<file path="config.mk">
export PLATFORM = ihp-sg13g2
export DESIGN_NAME = ex_fwd_stage
export DESIGN_NICKNAME = d
export VERILOG_FILES = /design/src/rtl/ex_fwd_stage.sv
export SDC_FILE = /design/constraint.sdc
export NUM_CORES = 1
export LEC_CHECK = 0
export BUFFER_PORTS_ARGS = -buffer_cell sg13g2_buf_2
export CORE_MARGIN = 35
export CORE_UTILIZATION = 40
export CTS_CLUSTER_SIZE = 7
export DETAILED_ROUTE_END_ITERATION = 8
export GPL_TIMING_DRIVEN = 1
export PLACE_DENSITY = 0.67
export SYNTH_ARGS = -nofsm -noshare
export SYNTH_HDL_FRONTEND = slang
export SYNTH_SLANG_ARGS = --single-unit
</file>
<file path="constraint.sdc">
create_clock -name clk -period 1.6 [get_ports clk]
set_input_delay 0.16 -clock clk [delete_from_list [all_inputs] [get_ports clk]]
set_output_delay 0.16 -clock clk [all_outputs]
set_load 0.05 [all_outputs]
</file>
<file path="src/rtl/ex_fwd_stage.sv">
// ex_fwd_stage: resolves ID operands against in-flight results and registers them into the EX stage.
// Latency: one cycle from an ID transfer to ex_valid; one instruction per cycle when hazard-free.
// Backpressure: id_ready drops while a winning forward source is pending or while ex_valid is held by !ex_ready.
module ex_fwd_stage #(
    parameter int DW   = 32,
    parameter int NSRC = 2,
    parameter int AW   = 5,
    parameter int CW   = 16
) (
    input  logic                 clk,
    input  logic                 rst,
    input  logic                 id_valid,
    output logic                 id_ready,
    input  logic [AW-1:0]        id_rs,
    input  logic [AW-1:0]        id_rt,
    input  logic [DW-1:0]        id_rs_data,
    input  logic [DW-1:0]        id_rt_data,
    input  logic [AW-1:0]        id_wreg,
    input  logic                 id_regwrite,
    input  logic                 id_memread,
    input  logic [NSRC-1:0]      fwd_we,
    input  logic [NSRC*AW-1:0]   fwd_addr,
    input  logic [NSRC*DW-1:0]   fwd_data,
    input  logic [NSRC-1:0]      fwd_pend,
    output logic                 ex_valid,
    input  logic                 ex_ready,
    output logic [DW-1:0]        ex_op1,
    output logic [DW-1:0]        ex_op2,
    output logic [AW-1:0]        ex_wreg,
    output logic                 ex_regwrite,
    output logic                 ex_memread,
    output logic [2:0]           ex_fwd1,
    output logic [2:0]           ex_fwd2,
    output logic [CW-1:0]        stall_cnt
);

    // Result of resolving one operand: chosen data, select (0 = regfile, i+1 = source i), pending flag.
    typedef struct packed {
        logic [DW-1:0] data;
        logic [2:0]    sel;
        logic          pend;
    } resolved_t;

    // Everything the EX pipeline register carries besides its valid bit.
    typedef struct packed {
        logic [DW-1:0] op1;
        logic [DW-1:0] op2;
        logic [AW-1:0] wreg;
        logic          regwrite;
        logic          memread;
        logic [2:0]    fwd1;
        logic [2:0]    fwd2;
    } exFields_t;

    typedef enum logic {
        RUN   = 1'b0,
        STALL = 1'b1
    } state_t;

    // Walk from the oldest source to the nearest so the lowest matching index is the last writer and wins.
    // Address 0 is hard-wired zero, so it never picks up forwarded data.
    function automatic resolved_t resolveOperand(
        input logic [AW-1:0]      addr,
        input logic [DW-1:0]      rfData,
        input logic [NSRC-1:0]    we,
        input logic [NSRC*AW-1:0] addrs,
        input logic [NSRC*DW-1:0] datas,
        input logic [NSRC-1:0]    pends
    );
        resolved_t res;
        res.data = rfData;
        res.sel  = 3'd0;
        res.pend = 1'b0;
        for (int i = NSRC - 1; i >= 0; i--) begin
            if (we[i] && (addrs[i*AW +: AW] != '0) && (addrs[i*AW +: AW] == addr)) begin
                res.data = datas[i*DW +: DW];
                res.sel  = 3'(i + 1);
                res.pend = pends[i];
            end
        end
        return res;
    endfunction

    resolved_t res1;
    resolved_t res2;
    exFields_t exQ;
    exFields_t exNext;
    logic      exValidQ;
    logic      hazard;
    logic      load;
    logic      idReady;
    logic      xfer;
    state_t    state;
    logic [CW-1:0] stallCntQ;

    // Forwarding is purely combinational on this cycle's source buses; a pending winner is a hazard.
    always_comb begin
        res1   = resolveOperand(id_rs, id_rs_data, fwd_we, fwd_addr, fwd_data, fwd_pend);
        res2   = resolveOperand(id_rt, id_rt_data, fwd_we, fwd_addr, fwd_data, fwd_pend);
        hazard = res1.pend | res2.pend;
        load   = ~exValidQ | ex_ready;
        idReady = load & ~hazard & ~rst;
        xfer   = id_valid & idReady;
        exNext.op1      = res1.data;
        exNext.op2      = res2.data;
        exNext.wreg     = id_wreg;
        exNext.regwrite = id_regwrite;
        exNext.memread  = id_memread;
        exNext.fwd1     = res1.sel;
        exNext.fwd2     = res2.sel;
    end

    // EX pipeline register: capture on transfer, bubble when loadable but idle, hold when blocked.
    always_ff @(posedge clk) begin
        if (rst) begin
            exValidQ <= 1'b0;
            exQ      <= '0;
        end else if (load) begin
            exValidQ <= xfer;
            if (xfer) begin
                exQ <= exNext;
            end
        end
    end

    // Stall tracking: FSM follows the hazard, counter saturates instead of wrapping.
    always_ff @(posedge clk) begin
        if (rst) begin
            state     <= RUN;
            stallCntQ <= '0;
        end else begin
            case (state)
                RUN:     if (id_valid && hazard) state <= STALL;
                STALL:   if (!hazard)            state <= RUN;
                default: state <= RUN;
            endcase
            if (id_valid && hazard && (stallCntQ != '1)) begin
                stallCntQ <= stallCntQ + CW'(1);
            end
        end
    end

    assign id_ready    = idReady;
    assign ex_valid    = exValidQ;
    assign ex_op1      = exQ.op1;
    assign ex_op2      = exQ.op2;
    assign ex_wreg     = exQ.wreg;
    assign ex_regwrite = exQ.regwrite;
    assign ex_memread  = exQ.memread;
    assign ex_fwd1     = exQ.fwd1;
    assign ex_fwd2     = exQ.fwd2;
    assign stall_cnt   = stallCntQ;

endmodule

</file>
==> results.cfg, run 1 <==
[outcome]
status = finished with violations
violations = fanout limit

[synth]
synthCells = 552
synth_top_flop_cell = dfrbpq_1
yosys.area.top_type = dfrbpq_1
yosysMostFrequentCell = mux2_1
ys_seq_elements = 92
ys_types = 32
synth_top_cell_area_share_pct = 41.8
ys_top_cells_by_area = dfrbpq_1 (42%), mux2_1 (34%), nor2b_1 (6.7%), buf_1 (2.0%), xnor2_1 (1.8%)
yosysWarnings = 1
ys_seq_area_share_pct = 41.8
syn_area_per_cell_um2 = 19.5
synth_area_um2 = 10800
ys_top_cells_by_count = mux2_1 (203), dfrbpq_1 (92), nor2b_1 (80)

[grt]
grt.overflow.total = 0
grt_pass1_wl_um = 42500
antenna_found_initial = 0
grt_usage_pct = 7.16
grtUsagemetal3_pct = 11.9
use_metal2_pct = 17.3
grt-busiest-layer = Metal2
grt_pass1_vias = 5367
grt_start_max_net_pins = 17
grt_util_metal4_pct = 0

[clocking]
clk_path_buf_depth = 2
cts_tree = done
cts_hold_repair.buffers = 0
clk_pin_slew_ps = 30
h-tree-depth = 4
clk_latency_ps = 300
ctsResizeCount = 0
clock_sinks = 92
cts_buffers = 17
clockRootBuffer = buf_8
cts_setup_buffers = 0

[setup_path]
worst-path-buf-inv = 4
cp.arrival_ps = 1650
crit_path_start_kind = primary input
slowest_delay_ps = 230
cpMostUsedCell = mux2_1
path_cells = buf_2 -> nor4_1 -> nor2b_1 -> or3_1 -> buf_8 -> buf_16 -> buf_1 -> mux2_1 -> mux2_1 -> mux2_1
slowest_stage = mux2_1
critical-path-top-delay-family = simple AND/OR/NAND/NOR gates
path_class = primary input to flip-flop
worst-endpoint-required_ps = 1780
cp-end-kind = flip-flop
crit_fanout = 8

[power]
p_comb_share_pct = 16.9
powerDensity_nw_per_um2 = 446
seq_power_share_pct = 50.1
p_sw_mw = 1.35
ir_drop_uv = 2800
power_mw = 6.71
switching_share_pct = 20.1
p_int_mw = 5.36
pwr-share-clk_pct = 33.0
leakage_nw = 789

[floorplanning]
ios = 258
taps = 0
start_util_pct = 41.5
die_h_um = 234
rows = 42
coreArea_um2 = 26000
dieArea_um2 = 54800
fp.dieW_um = 234

[cells_and_area]
utilization_pct = 57.9
nets = 1117
area_delta_synth_final_pct = 39.6
fin_cells = 956
drive_gt1_share_pct = 32.5
n_antenna_cell = 0

[timing]
max_slew_margin_pct = 89.5
layout_setup_ws_ps = 132
drv_fanout = 1
setup_tns_ps = 0
fmax_mhz = 681
setup_violations = 0
report.final.slew_viol_count = 0
rsz0062_at_grt = false
tightest_slew_ps = 263
final-hold-violation-count = 0
min_period_over_period_pct = 91.7
finClkSkew_ps = 4.01
min_period_ps = 1470

[placed_design]
dp_hpwl_um = 26100
post-place-ws_ps = -173
gp_congestion = 0.596
io_buffer_count = 255
dp_cells = 935

[detailed_routing]
wl_um = 30400
drt_iter0_markers = 164
routedWlPerCell_um = 31.8
drc = 0
firstDrtPassIters = 4
via_per_inst = 5.12
antenna_left = 0
vias = 4897

[flow_run]
cap_viol_max_count = 0

[hold_path]
min-delay-path-class = primary input to flip-flop
## per-stage QoR
step                      instance area [um^2]  hold slack (ps)
final                                    15100             57.7
after detailed placement                 14300              316
after floorplan                          11400              291
after global routing                     15100             28.7
after global placement                   14300              308
after CTS                                15100             31.7
## sequential cells by signal, summed over array words and instances, names as in the netlist
signal / count
ex_op1: 32
ex_op2: 32
stall_cnt: 16
ex_wreg: 5
ex_fwd1: 2
ex_fwd2: 2
ex_memread: 1
ex_regwrite: 1
ex_valid: 1
## routing by layer
layer | part of all wire (%) | wire, um
Metal3 | 46 | 14100
Metal2 | 53 | 16000
Metal4 | 0.82 | 250
Metal5 | 0 | 0
## power by group through the flow
stage	clock network (mW)	registers [mW]	logic [mW]
after detailed placement	0	3.39	1.14
after floorplan	0	3.63	0.459
final	2.22	3.36	1.13
after CTS	2.27	3.36	1.14
after global placement	0	3.38	1.13
after global routing	2.36	3.37	1.21
## cells in the final DEF (no fill, tap or decap), types with 7 or more instances in the layout
master,instances
a21o_1,12
a21oi_1,14
and2_1,10
and4_1,7
buf_1,42
buf_16,20
buf_2,268
buf_4,9
buf_8,11
dfrbpq_1,92
inv_1,18
mux2_1,203
nand3_1,14
nor2b_1,80
tiehi,92
xnor2_1,13
xor2_1,9
## cell families (layout without fill, tap and decap cells)
group                     after synthesis  in the layout  synth area share, %
other                                   2             94                0.135
and+or+nand+nor                       146            146                 13.0
buffers and inverters                  56            368                 4.88
DFF                                    92             92                 41.8
muxes                                 203            203                 34.2
xor gates and xnor gates               22             22                 2.96
AOI/OAI and AO/OA                      31             31                 3.05
## final timing paths
path / slack, ps / end / from / cells after the start
hold reg to reg: 320 / stall_cnt[15] / stall_cnt[15] / 2
hold / removal: 60 / ex_wreg[0] / id_wreg[0] / 2
setup / recovery: 130 / ex_op2[7] / fwd_addr[7] / 10
setup reg to reg: 160 / stall_cnt[10] / stall_cnt[2] / 8
## layout make-up
| cell class | count | area (um^2) |
|---|---|---|
| inverter | 14 | 76.2 |
| clock buffer | 17 | 749 |
| fill | 1413 | 10900 |
| clock inverter | 4 | 21.8 |
| sequential | 92 | 4510 |
| tie | 94 | 682 |
| timing repair buffer | 333 | 3280 |
| multi-input combinational | 402 | 5730 |
No activity file was read; power rests on OpenSTA's default activity.
==> run 2: changes to the inputs <==
==> constraint.sdc (replaced) <==
create_clock -name clk -period 1.8 [get_ports clk]
set_input_delay 0.18 -clock clk [delete_from_list [all_inputs] [get_ports clk]]
set_output_delay 0.18 -clock clk [all_outputs]
set_load 0.05 [all_outputs]
==> run 2 against run 1 <==
Sequential power is 11% lower. Critical path type is now flip-flop to flip-flop. Critical path depth shrank 2. Critical endpoint is now stall_cnt[13]. Clock-buffer cell count is the same. Clock skew rose by 7.5 ps. Sequential share of layout area grew 0.64 points. Global-route usage barely moved. Worst hold slack improved by 40 ps. The flow still finishes with violations (fanout limit).
==> results.cfg, run 2 (synthesized netlist as in run 1, its figures left out) <==
[floorplanning]
taps = 0
die_h_um = 234
start_util_pct = 41.5
ios = 258
fp.dieW_um = 234
rows = 42
coreArea_um2 = 26000
dieArea_um2 = 54800

[detailed_routing]
drt_iter0_markers = 143
wl_um = 30200
firstDrtPassIters = 4
antenna_left = 0
vias = 4908
via_per_inst = 5.18
routedWlPerCell_um = 31.9
drc = 0

[placed_design]
placed_cell_area_um2 = 13900
gp_congestion = 0.590
dp_hpwl_um = 26100
io_buffer_count = 255

[timing]
drv_fanout = 1
max_slew_margin_pct = 90.0
min_period_over_period_pct = 85.8
setup_violations = 0
rsz0062_at_grt = false
fin_hold_ws_ps = 98.1
fmax_mhz = 647
tightest_slew_ps = 251
report.final.slew_viol_count = 0
min_period_ps = 1550
finClkSkew_ps = 11.5
setup_tns_ps = 0
final-hold-violation-count = 0

[clocking]
h-tree-depth = 4
clk_latency_ps = 310
cts_hold_repair.buffers = 0
clock_sinks = 92
cts_buffers = 17
cts_setup_buffers = 0
clockRootBuffer = buf_8
cts_tree = done
clk_path_buf_depth = 2
ctsResizeCount = 0
clk_pin_slew_ps = 30

[grt]
grt-busiest-layer = Metal2
grt_pass1_wl_um = 42500
grtUsagemetal3_pct = 12.0
antenna_found_initial = 0
grt_pass1_vias = 5408
grt_util_metal4_pct = 0.0858
grt_start_max_net_pins = 17
use_metal2_pct = 17.2
grt_usage_pct = 7.18
grt.overflow.total = 0

[setup_path]
cpMostUsedCell = and4_1
critical-path-top-delay-family = simple AND/OR/NAND/NOR gates
crit_path_start_kind = flip-flop
worst-path-buf-inv = 1
path_class = flip-flop to flip-flop
slowest_delay_ps = 240
cp-end-kind = flip-flop
worst-endpoint-required_ps = 1980
path_cells = and4_1 -> and4_1 -> nor2b_1 -> nand2b_1 -> o21ai_1 -> buf_1 -> nand3_1 -> a21oi_1
slowest_stage = and4_1
crit_fanout = 8
cp.arrival_ps = 1730

[hold_path]
min-delay-path-class = primary input to flip-flop

[cells_and_area]
area_delta_synth_final_pct = 36.7
utilization_pct = 56.7
drive_gt1_share_pct = 30.6
nets = 1108
multiInputGateArea_um2 = 5730
seq_area_um2 = 4510
final_common_cell = buf_2
fillers = 1437
fin_area_um2 = 14700
final_cell_mix = buf_2 (263), mux2_1 (203), dfrbpq_1 (92), tiehi (92), nor2b_1 (80)
n_antenna_cell = 0

[outcome]
violations = fanout limit
status = finished with violations

[power]
power_mw = 5.92
powerDensity_nw_per_um2 = 402
leakage_nw = 801
ir_drop_uv = 3440

[flow_run]
cap_viol_max_count = 0
-- run 2: final timing paths --
| check | slack (ps) | depth (start not counted) | to | start |
|---|---|---|---|---|
| setup reg to reg | 250 | 8 | stall_cnt[13] | stall_cnt[0] |
| hold / removal | 100 | 4 | ex_valid | ex_ready |
| hold reg to reg | 310 | 2 | stall_cnt[14] | stall_cnt[14] |
| setup / recovery | 250 | 8 | stall_cnt[13] | stall_cnt[0] |
-- run 2: area by class of cell --
class / count / share of cell area, %
flip-flops and latches: 92 / 30.6
inverters: 14 / 0.517
repair buffers: 324 / 20.2
clock inverters: 4 / 0.148
tie cells: 94 / 4.63
multi-input cells: 402 / 38.9
clock buffers: 17 / 5.08
-- run 2: per-layer routing --
layer   wire, um  part of all wire [%]  up-vias
Metal1         -                     -     2694
Metal2     15700                    52     2181
Metal3     14200                    47       33
Metal4       375                   1.2        0
Metal5         0                     0        -
-- run 2: where the power goes --
group / internal [mW] / switching, mW / total, mW
Combinational: 0.452 / 0.518 / 0.971
Sequential: 2.94 / 0.0437 / 2.99
Clock: 1.34 / 0.630 / 1.97
Total: 4.73 / 1.19 / 5.92
-- run 2: worst register-to-register path: cells and delay by family (launching register included) --
family	cells	stage delay [ps]
and+or+nand+nor	5	800
DFF	1	230
AOI/OAI and AO/OA	2	210
buffers and inverters	1	190
-- run 2: stage by stage --
step                instances  setup slack (ps)
CTS                       940               255
detailed placement        919              81.1
global route              947               146
floorplan                 644               255
finish                    947               255
global placement          919               103
